This run uses the ASAP7 PDK with modified .lib files. The gates' delay, capacitance and power values were changed, so the results differ from those of the original ASAP7. The other PDK files (.lef, .gds, wire RC) are unchanged.

## src/rtl/tt_um_refil_02_pkg.sv

```systemverilog
// tt_um_refil_02_pkg: shared control addresses, mode bits and command field positions
package tt_um_refil_02_pkg;
  localparam logic [2:0] A_PRESCALE = 3'd0;
  localparam logic [2:0] A_ENMASK = 3'd1;
  localparam logic [2:0] A_MODE = 3'd2;
  localparam int M_CENTER = 0;
  localparam int M_INVERT = 1;
  localparam int F_STB = 7;
  localparam int F_ADDR_HI = 6;
  localparam int F_ADDR_LO = 4;
  localparam int F_SPACE = 3;
  typedef enum logic {SP_DUTY = 1'b0, SP_CTRL = 1'b1} space_e;
endpackage

```

## src/rtl/tt_um_refil_02_pwm_channel.sv

```systemverilog
// pwm_channel: shadow/active duty pair, compare against shared counter, registered output
module pwm_channel #(
  parameter int CW = 8
) (
  input  logic          clk,
  input  logic          rst_n,
  input  logic          wr,
  input  logic [CW-1:0] data,
  input  logic          bnd,
  input  logic [CW-1:0] cnt,
  input  logic          en,
  input  logic          inv,
  output logic          out
);
  logic [CW-1:0] sh, act;
  always_ff @(posedge clk or negedge rst_n)
    if (!rst_n) begin
      sh <= '0;
      act <= '0;
      out <= 1'b0;
    end else begin
      if (wr) sh <= data;
      if (bnd) act <= sh;
      out <= en & ((cnt < act) ^ inv);
    end
endmodule

```

## src/rtl/tt_um_refil_02.sv

```systemverilog
// tt_um_refil_02: multi-channel PWM with synchronised register writes, prescaler and edge/center counter
module tt_um_refil_02
  import tt_um_refil_02_pkg::*;
#(
  parameter int NCH = 8,
  parameter int CW = 8,
  parameter int PW = 8
) (
  input  logic [7:0] ui_in,
  output logic [7:0] uo_out,
  input  logic [7:0] uio_in,
  output logic [7:0] uio_out,
  output logic [7:0] uio_oe,
  input  logic       ena,
  input  logic       clk,
  input  logic       rst_n
);
  localparam logic [CW-1:0] MAXC = '1;
  logic s1, s2, s3, up, wr, wr_ctrl, wr_duty, tick, mchg, at_end, bnd, unused_bits;
  logic [2:0] vld, addr;
  logic [PW-1:0] pre, pcnt;
  logic [CW-1:0] cnt;
  logic [NCH-1:0] en, out_v;
  logic [1:0] mode;
  assign unused_bits = &{1'b0, ui_in[2:0], uio_in};
  // vld keeps writes off until the synchroniser holds real samples, so a strobe held through reset is ignored
  assign wr = s2 & ~s3 & vld[2];
  assign addr = ui_in[F_ADDR_HI:F_ADDR_LO];
  assign wr_ctrl = wr && space_e'(ui_in[F_SPACE]) == SP_CTRL;
  assign wr_duty = wr && space_e'(ui_in[F_SPACE]) == SP_DUTY;
  assign mchg = wr_ctrl && addr == A_MODE && uio_in[M_CENTER] != mode[M_CENTER];
  assign tick = ena && pcnt >= pre;
  assign at_end = mode[M_CENTER] ? (~up && cnt == CW'(1)) : (cnt == MAXC);
  assign bnd = tick & at_end & ~mchg;
  assign uo_out = ena ? 8'(out_v) : 8'h00;
  assign uio_out = 8'h00;
  assign uio_oe = 8'h00;
  always_ff @(posedge clk or negedge rst_n)
    if (!rst_n) begin
      {s1, s2, s3} <= '0;
      vld <= '0;
      pcnt <= '0;
      pre <= '0;
      en <= '0;
      mode <= '0;
      cnt <= '0;
      up <= 1'b1;
    end else begin
      s1 <= ui_in[F_STB];
      s2 <= s1;
      s3 <= s2;
      vld <= {vld[1:0], 1'b1};
      if (ena) pcnt <= tick ? '0 : pcnt + PW'(1);
      if (wr_ctrl && addr == A_PRESCALE) pre <= uio_in[PW-1:0];
      if (wr_ctrl && addr == A_ENMASK) en <= uio_in[NCH-1:0];
      if (wr_ctrl && addr == A_MODE) mode <= uio_in[1:0];
      if (mchg) begin
        cnt <= '0;
        up <= 1'b1;
      end else if (tick) begin
        if (!mode[M_CENTER]) cnt <= cnt + CW'(1);
        else if (up) begin
          cnt <= cnt == MAXC ? cnt - CW'(1) : cnt + CW'(1);
          up <= cnt != MAXC;
        end else begin
          cnt <= cnt - CW'(1);
          up <= cnt == CW'(1);
        end
      end
    end
  for (genvar g = 0; g < NCH; g++) begin : g_ch
    pwm_channel #(.CW(CW)) u_ch (
      .clk(clk),
      .rst_n(rst_n),
      .wr(wr_duty && addr == 3'(g)),
      .data(uio_in[CW-1:0]),
      .bnd(bnd),
      .cnt(cnt),
      .en(en[g]),
      .inv(mode[M_INVERT]),
      .out(out_v[g])
    );
  end
endmodule

```

## config.mk

```make
export PLATFORM = asap7
export DESIGN_NAME = tt_um_refil_02
export DESIGN_NICKNAME = d
export VERILOG_FILES = /design/src/rtl/tt_um_refil_02_pkg.sv /design/src/rtl/tt_um_refil_02_pwm_channel.sv /design/src/rtl/tt_um_refil_02.sv
export SDC_FILE = /design/constraint.sdc
export NUM_CORES = 1
export LEC_CHECK = 0
export ABC_AREA = 1
export BUFFER_PORTS_ARGS = -buffer_cell BUFx2_ASAP7_75t_R
export CAP_MARGIN = 20
export CORE_ASPECT_RATIO = 1.25
export CORE_UTILIZATION = 60
export CORNER = WC
export CTS_BUF_LIST = BUFx8_ASAP7_75t_R BUFx16f_ASAP7_75t_R
export DETAILED_ROUTE_END_ITERATION = 16
export PLACE_DENSITY = 0.92
export REMOVE_ABC_BUFFERS = 1
export SLEW_MARGIN = 20
export SYNTH_ARGS = -nofsm -noshare
export SYNTH_HDL_FRONTEND = slang
export SYNTH_SLANG_ARGS = --single-unit
export WC_NLDM_LIB_FILES = /design/modified/asap7sc7p5t_AO_RVT_SS_nldm_211120.lib /design/modified/asap7sc7p5t_INVBUF_RVT_SS_nldm_220122.lib /design/modified/asap7sc7p5t_OA_RVT_SS_nldm_211120.lib /design/modified/asap7sc7p5t_SIMPLE_RVT_SS_nldm_211120.lib /design/modified/asap7sc7p5t_SEQ_RVT_SS_nldm_220123.lib
```

## constraint.sdc

```tcl
# times in ps, capacitances in fF
create_clock -name clk -period 850 [get_ports clk]
set_input_delay 42.5 -clock clk [delete_from_list [all_inputs] [get_ports clk]]
set_output_delay 42.5 -clock clk [all_outputs]
set_load 1 [all_outputs]
```

## asap7_excerpts/config.mk

```make
# Excerpt of asap7/config.mk
# The design's config.mk overrides what is set with ?=.
export DONT_USE_CELLS          = *x1p*_ASAP7* *xp*_ASAP7*
export DONT_USE_CELLS          += SDF* ICG*
export IO_PLACER_H             ?= M4
export IO_PLACER_V             ?= M5
export MIN_ROUTING_LAYER       ?= M2
export MIN_CLK_ROUTING_LAYER   ?= M4
export MAX_ROUTING_LAYER       ?= M7
```

## asap7_excerpts/tech.lef

```lef
# Excerpt of asap7/lef/asap7_tech_1x_201209.lef
LAYER M2
  TYPE ROUTING ;
  DIRECTION HORIZONTAL ;
  WIDTH 0.018 ;
  PITCH 0.045 0.036 ;
END M2
LAYER M3
  TYPE ROUTING ;
  DIRECTION VERTICAL ;
  PITCH 0.036 ;
  WIDTH 0.018 ;
END M3
LAYER M4
  TYPE ROUTING ;
  DIRECTION HORIZONTAL ;
  PITCH 0.048 ;
  WIDTH 0.024 ;
END M4
LAYER M5
  TYPE ROUTING ;
  DIRECTION VERTICAL ;
  PITCH 0.048 ;
  WIDTH 0.024 ;
END M5
LAYER M6
  TYPE ROUTING ;
  DIRECTION HORIZONTAL ;
  PITCH 0.064 ;
  WIDTH 0.032 ;
END M6
LAYER M7
  TYPE ROUTING ;
  DIRECTION VERTICAL ;
  PITCH 0.064 ;
  WIDTH 0.032 ;
  TYPE ROUTING ;
  DIRECTION VERTICAL ;
END M7
# Excerpt of asap7/lef/asap7sc7p5t_28_R_1x_220121a.lef
SITE asap7sc7p5t
  CLASS CORE ;
  SIZE 0.054 BY 0.270 ;
END asap7sc7p5t
```

## asap7_excerpts/setRC.tcl

```tcl
# Excerpt of asap7/setRC.tcl
# Resistance in kohm and capacitance in fF, per um of wire. Final timing uses extracted values instead.
set_layer_rc -layer M2 -resistance 4.62311E-02 -capacitance 1.84542E-01
set_layer_rc -layer M3 -resistance 3.63251E-02 -capacitance 1.53955E-01
set_layer_rc -layer M4 -resistance 2.03083E-02 -capacitance 1.89434E-01
set_layer_rc -layer M5 -resistance 1.93005E-02 -capacitance 1.71593E-01
set_layer_rc -layer M6 -resistance 1.18619E-02 -capacitance 1.76146E-01
set_layer_rc -layer M7 -resistance 1.25311E-02 -capacitance 1.47030E-01
set_wire_rc -signal -resistance 3.23151E-02 -capacitance 1.73323E-01
set_wire_rc -clock -resistance 5.13971E-02 -capacitance 1.44549E-01
```

## asap7_excerpts/modified/cells.lib

```liberty
/* modified .lib: these are not the original PDK's values */
/* An excerpt, not the whole library; the values are the modified ones that the flow read. Cells:
   for some kinds of gate, the type with the most instances after synthesis. Some cells of the worst
   setup path after synthesis are included. Delay tables are given for some arcs of that path, cut
   to the rows and columns near its slews and loads. The other tables are samples, cut to their
   first index points. Units and nominal conditions, the same in each file, are given once.
   Everything else is left out. */
/* /design/modified/asap7sc7p5t_AO_RVT_SS_nldm_211120.lib (modified) */
library (asap7sc7p5t_AO_RVT_SS_nldm_211120) {
  delay_model : table_lookup;
  capacitive_load_unit (1,ff);
  leakage_power_unit : "1pW";
  time_unit : "1ps";
  voltage_unit : "1V";
  nom_voltage : 0.63;
  lu_table_template (delay_template_7x7_x1) {
    variable_1 : input_net_transition;
    variable_2 : total_output_net_capacitance;
  }
  cell (AOI21x1_ASAP7_75t_R) {
    area : 0.11664;
    leakage_power () {
      value : 2242.87;
    }
    pin (Y) {
      direction : output;
      function : "(!A1 * !B) + (!A2 * !B)";
      max_capacitance : 23.04;
      timing () {
        related_pin : "A1";
        timing_sense : negative_unate;
        timing_type : combinational;
        cell_rise (delay_template_7x7_x1) {
          index_1 ("5, 10");
          index_2 ("0.36, 0.72");
          values ( \
            "19.2712, 23.2043", \
            "21.1734, 25.1352" \
          );
        }
      }
    }
    pin (A1) {
      direction : input;
      capacitance : 0.71032;
      rise_capacitance : 0.704359;
      fall_capacitance : 0.71032;
    }
    pin (A2) {
      direction : input;
      capacitance : 0.610893;
      rise_capacitance : 0.610893;
      fall_capacitance : 0.609341;
    }
    pin (B) {
      direction : input;
      capacitance : 0.735781;
      rise_capacitance : 0.735781;
      fall_capacitance : 0.734326;
    }
  }
}
/* /design/modified/asap7sc7p5t_INVBUF_RVT_SS_nldm_220122.lib (modified) */
library (asap7sc7p5t_INVBUF_RVT_SS_nldm_211120) {
  lu_table_template (delay_template_7x7_x1) {
    variable_1 : input_net_transition;
    variable_2 : total_output_net_capacitance;
  }
  cell (BUFx2_ASAP7_75t_R) {
    area : 0.0729;
    leakage_power () {
      value : 2093.35;
    }
    pin (Y) {
      direction : output;
      function : "A";
      max_capacitance : 92.16;
    }
    pin (A) {
      direction : input;
      capacitance : 0.430525;
      rise_capacitance : 0.430525;
      fall_capacitance : 0.430419;
    }
  }
  cell (BUFx6f_ASAP7_75t_R) {
    area : 0.1458;
    pin (Y) {
      direction : output;
      function : "A";
      max_capacitance : 184.32;
      timing () {
        related_pin : "A";
        timing_sense : positive_unate;
        timing_type : combinational;
        cell_rise (delay_template_7x7_x1) {
          index_1 ("80, 160");
          index_2 ("5.76, 11.52, 23.04");
          values ( \
            "55.068, 63.2947, 78.5873", \
            "71.1581, 79.6342, 94.9752" \
          );
        }
      }
    }
    pin (A) {
      direction : input;
      capacitance : 0.951354;
      rise_capacitance : 0.951354;
      fall_capacitance : 0.950317;
    }
  }
  cell (INVx1_ASAP7_75t_R) {
    area : 0.04374;
    leakage_power () {
      value : 1011.24;
    }
    pin (Y) {
      direction : output;
      function : "!A";
      max_capacitance : 46.08;
      timing () {
        related_pin : "A";
        timing_sense : negative_unate;
        timing_type : combinational;
        cell_rise (delay_template_7x7_x1) {
          index_1 ("5, 10, 20");
          index_2 ("0.72, 1.44");
          values ( \
            "15.3015, 22.5199", \
            "18.0265, 25.2947", \
            "23.4234, 30.8444" \
          );
        }
      }
    }
    pin (A) {
      direction : input;
      capacitance : 0.532465;
      rise_capacitance : 0.532465;
      fall_capacitance : 0.531863;
    }
  }
}
/* /design/modified/asap7sc7p5t_OA_RVT_SS_nldm_211120.lib (modified) */
library (asap7sc7p5t_OA_RVT_SS_nldm_211120) {
  lu_table_template (delay_template_7x7_x1) {
    variable_1 : input_net_transition;
    variable_2 : total_output_net_capacitance;
  }
  power_lut_template (power_template_7x7_x1) {
    variable_1 : input_transition_time;
    variable_2 : total_output_net_capacitance;
  }
  cell (OAI21x1_ASAP7_75t_R) {
    area : 0.11664;
    leakage_power () {
      value : 1393.72;
    }
    pin (Y) {
      direction : output;
      function : "(!A1 * !A2) + (!B)";
      max_capacitance : 46.08;
      timing () {
        related_pin : "A2";
        timing_sense : negative_unate;
        timing_type : combinational;
        cell_fall (delay_template_7x7_x1) {
          index_1 ("20, 40, 80");
          index_2 ("0.72, 1.44, 2.88, 5.76, 11.52");
          values ( \
            "15.8157, 19.345, 26.004, 39.3906, 66.0337", \
            "20.0186, 24.0928, 31.5745, 45.1069, 71.5896", \
            "26.1125, 31.4186, 40.4448, 55.8588, 83.1013" \
          );
        }
      }
      internal_power () {
        related_pin : "B";
        when : "(!A1 * A2)";
        rise_power (power_template_7x7_x1) {
          index_1 ("5, 10");
          index_2 ("0.72, 1.44");
          values ( \
            "0.320185, 0.324191", \
            "0.314494, 0.318491" \
          );
        }
      }
    }
    pin (A1) {
      direction : input;
      capacitance : 0.750615;
      rise_capacitance : 0.750615;
      fall_capacitance : 0.74349;
    }
    pin (A2) {
      direction : input;
      capacitance : 0.638288;
      rise_capacitance : 0.638288;
      fall_capacitance : 0.636924;
    }
    pin (B) {
      direction : input;
      capacitance : 0.852319;
      rise_capacitance : 0.851647;
      fall_capacitance : 0.852319;
    }
  }
}
/* /design/modified/asap7sc7p5t_SIMPLE_RVT_SS_nldm_211120.lib (modified) */
library (asap7sc7p5t_SIMPLE_RVT_SS_nldm_211120) {
  lu_table_template (delay_template_7x7_x1) {
    variable_1 : input_net_transition;
    variable_2 : total_output_net_capacitance;
  }
  power_lut_template (power_template_7x7_x1) {
    variable_1 : input_transition_time;
    variable_2 : total_output_net_capacitance;
  }
  cell (AND2x2_ASAP7_75t_R) {
    area : 0.08748;
    leakage_power () {
      value : 3116.67;
    }
    pin (Y) {
      direction : output;
      function : "(A * B)";
      max_capacitance : 92.16;
      timing () {
        related_pin : "A";
        timing_sense : positive_unate;
        timing_type : combinational;
        cell_rise (delay_template_7x7_x1) {
          index_1 ("5, 10");
          index_2 ("1.44, 2.88");
          values ( \
            "42.7807, 51.3587", \
            "44.9365, 53.5103" \
          );
        }
      }
    }
    pin (A) {
      direction : input;
      capacitance : 0.425121;
      rise_capacitance : 0.425121;
      fall_capacitance : 0.415296;
    }
    pin (B) {
      direction : input;
      capacitance : 0.465869;
      rise_capacitance : 0.465394;
      fall_capacitance : 0.465869;
    }
  }
  cell (MAJx2_ASAP7_75t_R) {
    area : 0.13122;
    leakage_power () {
      value : 3578.56;
    }
    pin (Y) {
      direction : output;
      function : "(A * B) + (A * C) + (B * C)";
      max_capacitance : 92.16;
      timing () {
        related_pin : "A";
        timing_sense : positive_unate;
        timing_type : combinational;
        cell_rise (delay_template_7x7_x1) {
          index_1 ("5, 10");
          index_2 ("1.44, 2.88, 5.76");
          values ( \
            "56.1267, 66.5511, 84.6032", \
            "58.8267, 69.222, 87.296" \
          );
        }
      }
    }
    pin (A) {
      direction : input;
      capacitance : 0.466939;
      rise_capacitance : 0.466699;
      fall_capacitance : 0.466939;
    }
    pin (B) {
      direction : input;
      capacitance : 0.878833;
      rise_capacitance : 0.871777;
      fall_capacitance : 0.878833;
    }
    pin (C) {
      direction : input;
      capacitance : 0.741402;
      rise_capacitance : 0.741402;
      fall_capacitance : 0.739968;
    }
  }
  cell (NAND2x1_ASAP7_75t_R) {
    area : 0.08748;
    leakage_power () {
      value : 1305.47;
    }
    pin (Y) {
      direction : output;
      function : "(!A) + (!B)";
      max_capacitance : 46.08;
      timing () {
        related_pin : "A";
        timing_sense : negative_unate;
        timing_type : combinational;
        cell_rise (delay_template_7x7_x1) {
          index_1 ("20, 40, 80");
          index_2 ("0.72, 1.44");
          values ( \
            "34.5477, 42.7054", \
            "45.9804, 55.3229", \
            "62.0826, 74.8338" \
          );
        }
      }
      internal_power () {
        related_pin : "B";
        rise_power (power_template_7x7_x1) {
          index_1 ("5, 10");
          index_2 ("0.72, 1.44, 2.88");
          values ( \
            "0.227606, 0.234725, 0.239904", \
            "0.218258, 0.227172, 0.233346" \
          );
        }
      }
    }
    pin (A) {
      direction : input;
      capacitance : 0.684425;
      rise_capacitance : 0.684425;
      fall_capacitance : 0.660391;
    }
    pin (B) {
      direction : input;
      capacitance : 0.684089;
      rise_capacitance : 0.68402;
      fall_capacitance : 0.684089;
    }
  }
  cell (NOR2x1_ASAP7_75t_R) {
    area : 0.08748;
    leakage_power () {
      value : 1704.19;
    }
    pin (Y) {
      direction : output;
      function : "(!A * !B)";
      max_capacitance : 46.08;
      timing () {
        related_pin : "B";
        timing_sense : negative_unate;
        timing_type : combinational;
        cell_fall (delay_template_7x7_x1) {
          index_1 ("20, 40, 80");
          index_2 ("0.72, 1.44");
          values ( \
            "20.4063, 25.4509", \
            "27.189, 34.0582", \
            "36.8199, 46.4913" \
          );
        }
      }
    }
    pin (A) {
      direction : input;
      capacitance : 0.911999;
      rise_capacitance : 0.885699;
      fall_capacitance : 0.911999;
    }
    pin (B) {
      direction : input;
      capacitance : 0.926984;
      rise_capacitance : 0.926984;
      fall_capacitance : 0.925313;
    }
  }
  cell (NOR2x2_ASAP7_75t_R) {
    area : 0.1458;
    pin (Y) {
      direction : output;
      function : "(!A * !B)";
      max_capacitance : 92.16;
      timing () {
        related_pin : "A";
        timing_sense : negative_unate;
        timing_type : combinational;
        cell_fall (delay_template_7x7_x1) {
          index_1 ("80, 160, 320");
          index_2 ("1.44, 2.88");
          values ( \
            "42.6932, 51.0719", \
            "59.3447, 70.7131", \
            "83.8048, 99.3589" \
          );
        }
      }
    }
    pin (A) {
      direction : input;
      capacitance : 1.75583;
      rise_capacitance : 1.70578;
      fall_capacitance : 1.75583;
    }
    pin (B) {
      direction : input;
      capacitance : 1.8694;
      rise_capacitance : 1.8694;
      fall_capacitance : 1.86696;
    }
  }
  cell (OR3x1_ASAP7_75t_R) {
    area : 0.08748;
    leakage_power () {
      value : 1670.42;
    }
    pin (Y) {
      direction : output;
      function : "(A) + (B) + (C)";
      max_capacitance : 46.08;
      timing () {
        related_pin : "A";
        timing_sense : positive_unate;
        timing_type : combinational;
        cell_rise (delay_template_7x7_x1) {
          index_1 ("5, 10, 20");
          index_2 ("0.72, 1.44");
          values ( \
            "34.0739, 42.706", \
            "37.1629, 45.8375", \
            "43.3232, 51.9518" \
          );
        }
      }
    }
    pin (A) {
      direction : input;
      capacitance : 0.444835;
      rise_capacitance : 0.444835;
      fall_capacitance : 0.444236;
    }
    pin (B) {
      direction : input;
      capacitance : 0.413831;
      rise_capacitance : 0.40849;
      fall_capacitance : 0.413831;
    }
    pin (C) {
      direction : input;
      capacitance : 0.414253;
      rise_capacitance : 0.407017;
      fall_capacitance : 0.414253;
    }
  }
  cell (TIEHIx1_ASAP7_75t_R) {
    area : 0.04374;
    leakage_power () {
      value : 1.35422;
    }
    pin (H) {
      direction : output;
      function : "1";
    }
  }
  cell (XNOR2x2_ASAP7_75t_R) {
    area : 0.16038;
    leakage_power () {
      value : 4657.54;
    }
    pin (Y) {
      direction : output;
      function : "(A * B) + (!A * !B)";
      max_capacitance : 92.16;
      timing () {
        related_pin : "A";
        timing_sense : positive_unate;
        timing_type : combinational;
        when : "B";
        cell_rise (delay_template_7x7_x1) {
          index_1 ("5, 10");
          index_2 ("1.44, 2.88");
          values ( \
            "40.2824, 47.7165", \
            "41.9541, 49.3909" \
          );
        }
      }
    }
    pin (A) {
      direction : input;
      capacitance : 0.676643;
      rise_capacitance : 0.676033;
      fall_capacitance : 0.676643;
    }
    pin (B) {
      direction : input;
      capacitance : 0.644093;
      rise_capacitance : 0.644093;
      fall_capacitance : 0.580236;
    }
  }
}
/* /design/modified/asap7sc7p5t_SEQ_RVT_SS_nldm_220123.lib (modified) */
library (asap7sc7p5t_SEQ_RVT_SS_nldm_220123) {
  lu_table_template (delay_template_7x7) {
    variable_1 : input_net_transition;
    variable_2 : total_output_net_capacitance;
  }
  power_lut_template (passive_power_template_7x1) {
    variable_1 : input_transition_time;
  }
  cell (DFFASRHQNx1_ASAP7_75t_R) {
    area : 0.37908;
    leakage_power () {
      value : 2883.16;
    }
    pin (QN) {
      direction : output;
      function : "IQN";
      max_capacitance : 46.08;
      timing () {
        related_pin : "CLK";
        timing_sense : non_unate;
        timing_type : rising_edge;
        cell_fall (delay_template_7x7) {
          index_1 ("5, 10");
          index_2 ("1.44, 2.88, 5.76");
          values ( \
            "118.402, 137.14, 164.266", \
            "120.848, 139.59, 166.698" \
          );
        }
      }
    }
    pin (CLK) {
      direction : input;
      capacitance : 0.390584;
      rise_capacitance : 0.390584;
      fall_capacitance : 0.390056;
      internal_power () {
        when : "(!D * !RESETN * !SETN * !QN)";
        rise_power (passive_power_template_7x1) {
          index_1 ("5, 10, 20");
          values ( \
            "0.409677, 0.406643, 0.401838" \
          );
        }
      }
    }
    pin (D) {
      direction : input;
      capacitance : 0.47503;
      rise_capacitance : 0.47503;
      fall_capacitance : 0.469524;
    }
    pin (RESETN) {
      direction : input;
      capacitance : 0.633622;
      rise_capacitance : 0.633622;
      fall_capacitance : 0.630959;
    }
    pin (SETN) {
      direction : input;
      capacitance : 0.923769;
      rise_capacitance : 0.923769;
      fall_capacitance : 0.92331;
    }
    ff (IQN,IQNN) {
      clear : "!SETN";
      clocked_on : "CLK";
      next_state : "!D";
      preset : "!RESETN";
    }
  }
}
```

Results with the modified .lib:
# --- The excerpt's cells in the synthesized netlist ---
synth_cells_by_type:
  columns: ["cell_type", "n", "total_area_um2"]
  rows:
  - ["OAI21x1", 217, 25.311]
  - ["DFFASRHQNx1", 177, 67.097]
  - ["NAND2x1", 154, 13.472]
  - ["INVx1", 148, 6.474]
  - ["BUFx2", 126, 9.185]
  - ["NOR2x1", 95, 8.311]
  - ["XNOR2x2", 27, 4.330]
  - ["MAJx2", 19, 2.493]
  - ["AOI21x1", 16, 1.866]
  - ["AND2x2", 9, 0.787]
  - ["BUFx6f", 8, 1.166]
  - ["OR3x1", 4, 0.350]
  - ["NOR2x2", 1, 0.146]
  - ["TIEHIx1", 1, 0.044]
  - ["other types (16)", 139, 16.854]
  - ["total", 1141, 157.887]

# --- Cell delays on the worst setup path before layout ---
# Ideal clock, no wire load.
synth_path_start:
  kind: "reg2reg"
  launch_clk_at_ps: 0.0
synth_path_arcs:
  columns: ["cell_type", "arc", "edges", "in_slew_ps", "load_cap_fF", "arc_delay_ps", "out_arrival_ps"]
  rows:
  - ["DFFASRHQNx1", "CLK -> QN", "rise -> fall", 0.0, 3.73, 142.7, 142.7]
  - ["NAND2x2", "A -> Y", "fall -> rise", 89.9, 3.21, 80.2, 222.9]
  - ["NOR2x2", "A -> Y", "rise -> fall", 89.4, 2.24, 49.5, 272.4]
  - ["NAND2x1", "A -> Y", "fall -> rise", 48.5, 0.64, 48.3, 320.7]
  - ["OAI21x1", "A2 -> Y", "rise -> fall", 49.1, 4.36, 40.8, 361.4]
  - ["NAND2x2", "B -> Y", "fall -> rise", 66.9, 0.93, 43.7, 405.1]
  - ["NOR2x1", "B -> Y", "rise -> fall", 49.5, 1.41, 36.7, 441.9]
  - ["NAND2x2", "B -> Y", "fall -> rise", 35.7, 8.26, 78.2, 520.0]
  - ["BUFx6f", "A -> Y", "rise -> rise", 143.9, 6.38, 68.8, 588.9]
  - ["OAI21x1", "A2 -> Y", "rise -> fall", 31.1, 0.47, 16.8, 605.7]
synth_capture:
  arrival_ps: 605.7
  t_required_ps: 831.8
  setup_slack_ps: 226.1

Results with the modified .lib:
==> impl_metrics.env <==
export IMPL_status="finished with violations"
export IMPL_violations="hold timing"
export IMPL_post_route_drc_count=0
export IMPL_cts_tree="done"
export IMPL_drt_initial_drc_count=212
export IMPL_synth_cells=1141
export IMPL_yosysWarnings=1
export IMPL_synth_top_cell_area_share_pct=42.5
export IMPL_slowest_stage="DFFASRHQNx1"
export IMPL_cts_root_buffer="BUFx8"
export IMPL_clkSinkCount=177
export IMPL_dieArea_um2=332
export IMPL_postRouteAntennaNets=0
export IMPL_totalWireLength_mm=2.84
export IMPL_netlist_top_cell_by_area="DFFASRHQNx1"
export IMPL_yosysSeqAreaShare_pct=42.5
export IMPL_seqCellArea_um2=67.1
export IMPL_ir_drop_v=0.00301
export IMPL_min_path_type="in -> async"
export IMPL_synthesis_area_um2=158
export IMPL_wl_per_cell_um=1.99
export IMPL_die_x_um=16.5
export IMPL_io_buffers=23
export IMPL_rsz0062_at_grt="no"
export IMPL_r2r_slack_ps=122
export IMPL_dp_hpwl_mm=1.97
export IMPL_area_growth_pct=8.88
export IMPL_hold_ws_ps=-0.227
export IMPL_required_ps=964
export IMPL_rows=66
export IMPL_grt_max_degree=65
export IMPL_fin_crit_sh_pct=85.7
export IMPL_slowest_delay_ps=127
export IMPL_crit_chain="BUFx3 > NOR2x1 > NAND3x1 > OAI21x1 > NAND2x2 > NOR2x1 > NAND2x2 > BUFx3 > OAI21x1"
export IMPL_skew_ps=9.95
export IMPL_crit_arrival_ps=842
export IMPL_clk_insertion_delay_late_ps=132
export IMPL_setup_viol_count_final=0
export IMPL_layout_nets=1303
export IMPL_crit_start="cnt[4]$_DFFE_PN0P_"
export IMPL_boundaryPins=43
export IMPL_first_global_vias=9054
export IMPL_worstReg2RegStart="cnt[4]$_DFFE_PN0P_"
export IMPL_fin_util_pct=66.7
export IMPL_antenna_cells=0
export IMPL_ys_types=30
export IMPL_vias=9738
export IMPL_setup_tns_ps=0
export IMPL_numCtsBuffers=17
export IMPL_fp_dieH_um=20.1
export IMPL_grt_overflow_total=0
export IMPL_ys_ff_latch=177
export IMPL_crit_fanout=18
export IMPL_post_cts_setup_buffer_count=0
export IMPL_finalMaxSlewViolations=0
export IMPL_p_per_area_nw_per_um2=6290
export IMPL_slew_headroom_pct=25.6
export IMPL_viasPerCell=6.81
export IMPL_cts_clk_slew_worst_paths_ps=22
export IMPL_core_area_um2=258
export IMPL_fmax_mhz=1370
export IMPL_syn_avg_cell_area_um2=0.138
export IMPL_start_util_pct=61.2
export IMPL_grt_pass1_wl_mm=4.53
export IMPL_drive_gt1_share_pct=19.4
export IMPL_grt_use_total_pct=10.8
export IMPL_period_needed_ps=728
export IMPL_tightest_slew_ps=238
export IMPL_multi_input_area_um2=73.1
export IMPL_ctsHtreeMaxLevel=4
export IMPL_drv_cap=0
export IMPL_worstSetupStartpointType="flop"
export IMPL_leakage_nw=1490
export IMPL_place_congestion=0.586
export IMPL_fillers=1172
export IMPL_hold_viol_final=2
export IMPL_synthTopCellsByArea="DFFASRHQNx1 42%, OAI21x1 16%, NAND2x1 8.5%"
export IMPL_critPathKind="reg -> reg"
export IMPL_cts_buffer_depth=2
export IMPL_firstDrtPassIters=4
export IMPL_endpoint_kind="flop"
where the power goes:
group / switching [mW] / total, mW / leakage [nW] / internal [mW]
combinational: 0.151 / 0.376 / 1000 / 0.224
clock: 0.0700 / 0.277 / 153 / 0.207
sequential: 0.0245 / 0.428 / 336 / 0.403
total: 0.246 / 1.08 / 1490 / 0.834
cells by family (layout without fill, tap and decap cells):
logic type                 Yosys count  after routing  synth area share (%)
adders and majority gates           19             19                  1.58
DFF                                177            177                  42.5
buffers and inverters              289            253                  11.1
xor gates and xnor gates            49             49                  4.98
AOI/OAI and AO/OA                  317            317                  22.9
other                                2            194                0.0554
and+or+nand+nor                    288            288                  16.8
registers in the layout (all words and copies together), names as in the netlist, 2 cells and up:
signal,count
mode,2
vld,3
g_ch.u_ch.sh,64
g_ch.u_ch.out,8
g_ch.u_ch.act,64
pre,8
en,8
cnt,8
pcnt,8
area by class of cell:
| class | instances | share of cell area, % |
|---|---|---|
| multi-input combinational | 673 | 42.5 |
| sequential | 177 | 39.0 |
| tie | 194 | 4.94 |
| inverter | 150 | 3.85 |
| timing repair buffer | 71 | 3.61 |
| clock buffer | 19 | 3.29 |
| tap | 132 | 2.24 |
| clock inverter | 13 | 0.492 |
routing by layer:
metal  vias up  track usage (%)  wire (um)
M3         642             24.3       1620
M7           -                0          0
M5           0             3.14         92
M2        5417             23.0        811
M6           0                0          0
M4          69             1.78        322
M1        3610                -          -
cell usage after synthesis (all sizes together):
library cell,count
AND2,9
AND3,8
AO21,7
AO22,1
AOI21,16
AOI211,1
BUF,139
DFFASRHQN,177
INV,150
MAJ,19
NAND2,157
NAND3,8
NOR2,96
NOR3,6
OA21,63
OA211,2
OAI21,217
OAI22,10
OR3,4
TIEHI,1
TIELO,1
XNOR2,27
XOR2,22
layout by cell type, fill, tap and decap left out, types with 4 or more instances in the layout:
cell	synthesis	routed
XNOR2x2	27	27
OA21x2	63	63
TIELOx1	1	16
AOI21x1	16	16
BUFx8	0	5
INVx1	148	148
XOR2x2	22	22
INVx2	2	10
AO21x1	7	7
NOR3x1	6	6
BUFx3	4	27
OAI21x1	217	217
AND2x2	9	9
TIEHIx1	1	178
AND3x1	8	8
OR3x1	4	4
NOR2x1	95	95
DFFASRHQNx1	177	177
MAJx2	19	19
OAI22x1	10	10
NAND3x1	7	7
BUFx2	126	36
BUFx16f	0	16
NAND2x1	154	154
BUFx6f	8	6
path summary, 6_finish.rpt:
check	endpoint	cells past startpoint
worst min-delay path	g_ch[1].u_ch.act[5]$_DFFE_PN0P_	4
min in group clk	s1$_DFF_PN0_	4
worst max-delay path	g_ch[7].u_ch.act[4]$_DFFE_PN0P_	9
worst min register to register	g_ch[3].u_ch.act[5]$_DFFE_PN0P_	1
max in group asynchronous	up$_DFFE_PN1P_	4
worst max register to register	g_ch[7].u_ch.act[4]$_DFFE_PN0P_	9
critical path, delay by kind of cell (launching register included):
family | cells | cell delay, ps
flops | 1 | 127
compound gates | 2 | 71
simple gates | 5 | 314
buf+inv | 2 | 193
per-stage QoR:
step	cell area (um^2)	setup WS (ps)	hold WS [ps]	std cells	power, mW
CTS	172	132	2.88	1429	1.08
global route	172	99.8	1.41	1429	1.10
global placement	164	149	49.3	1382	0.800
detailed placement	164	137	49.6	1382	0.806
finish	172	122	-0.227	1429	1.08
floorplan	155	-253	-14.1	1194	0.755
what timing repair did:
action | CTS | global route
hold buffers | 15 | 0
setup endpoints to repair | 0 | 0
hold endpoints to repair | 121 | 0
(Power assumes the default switching activity.)
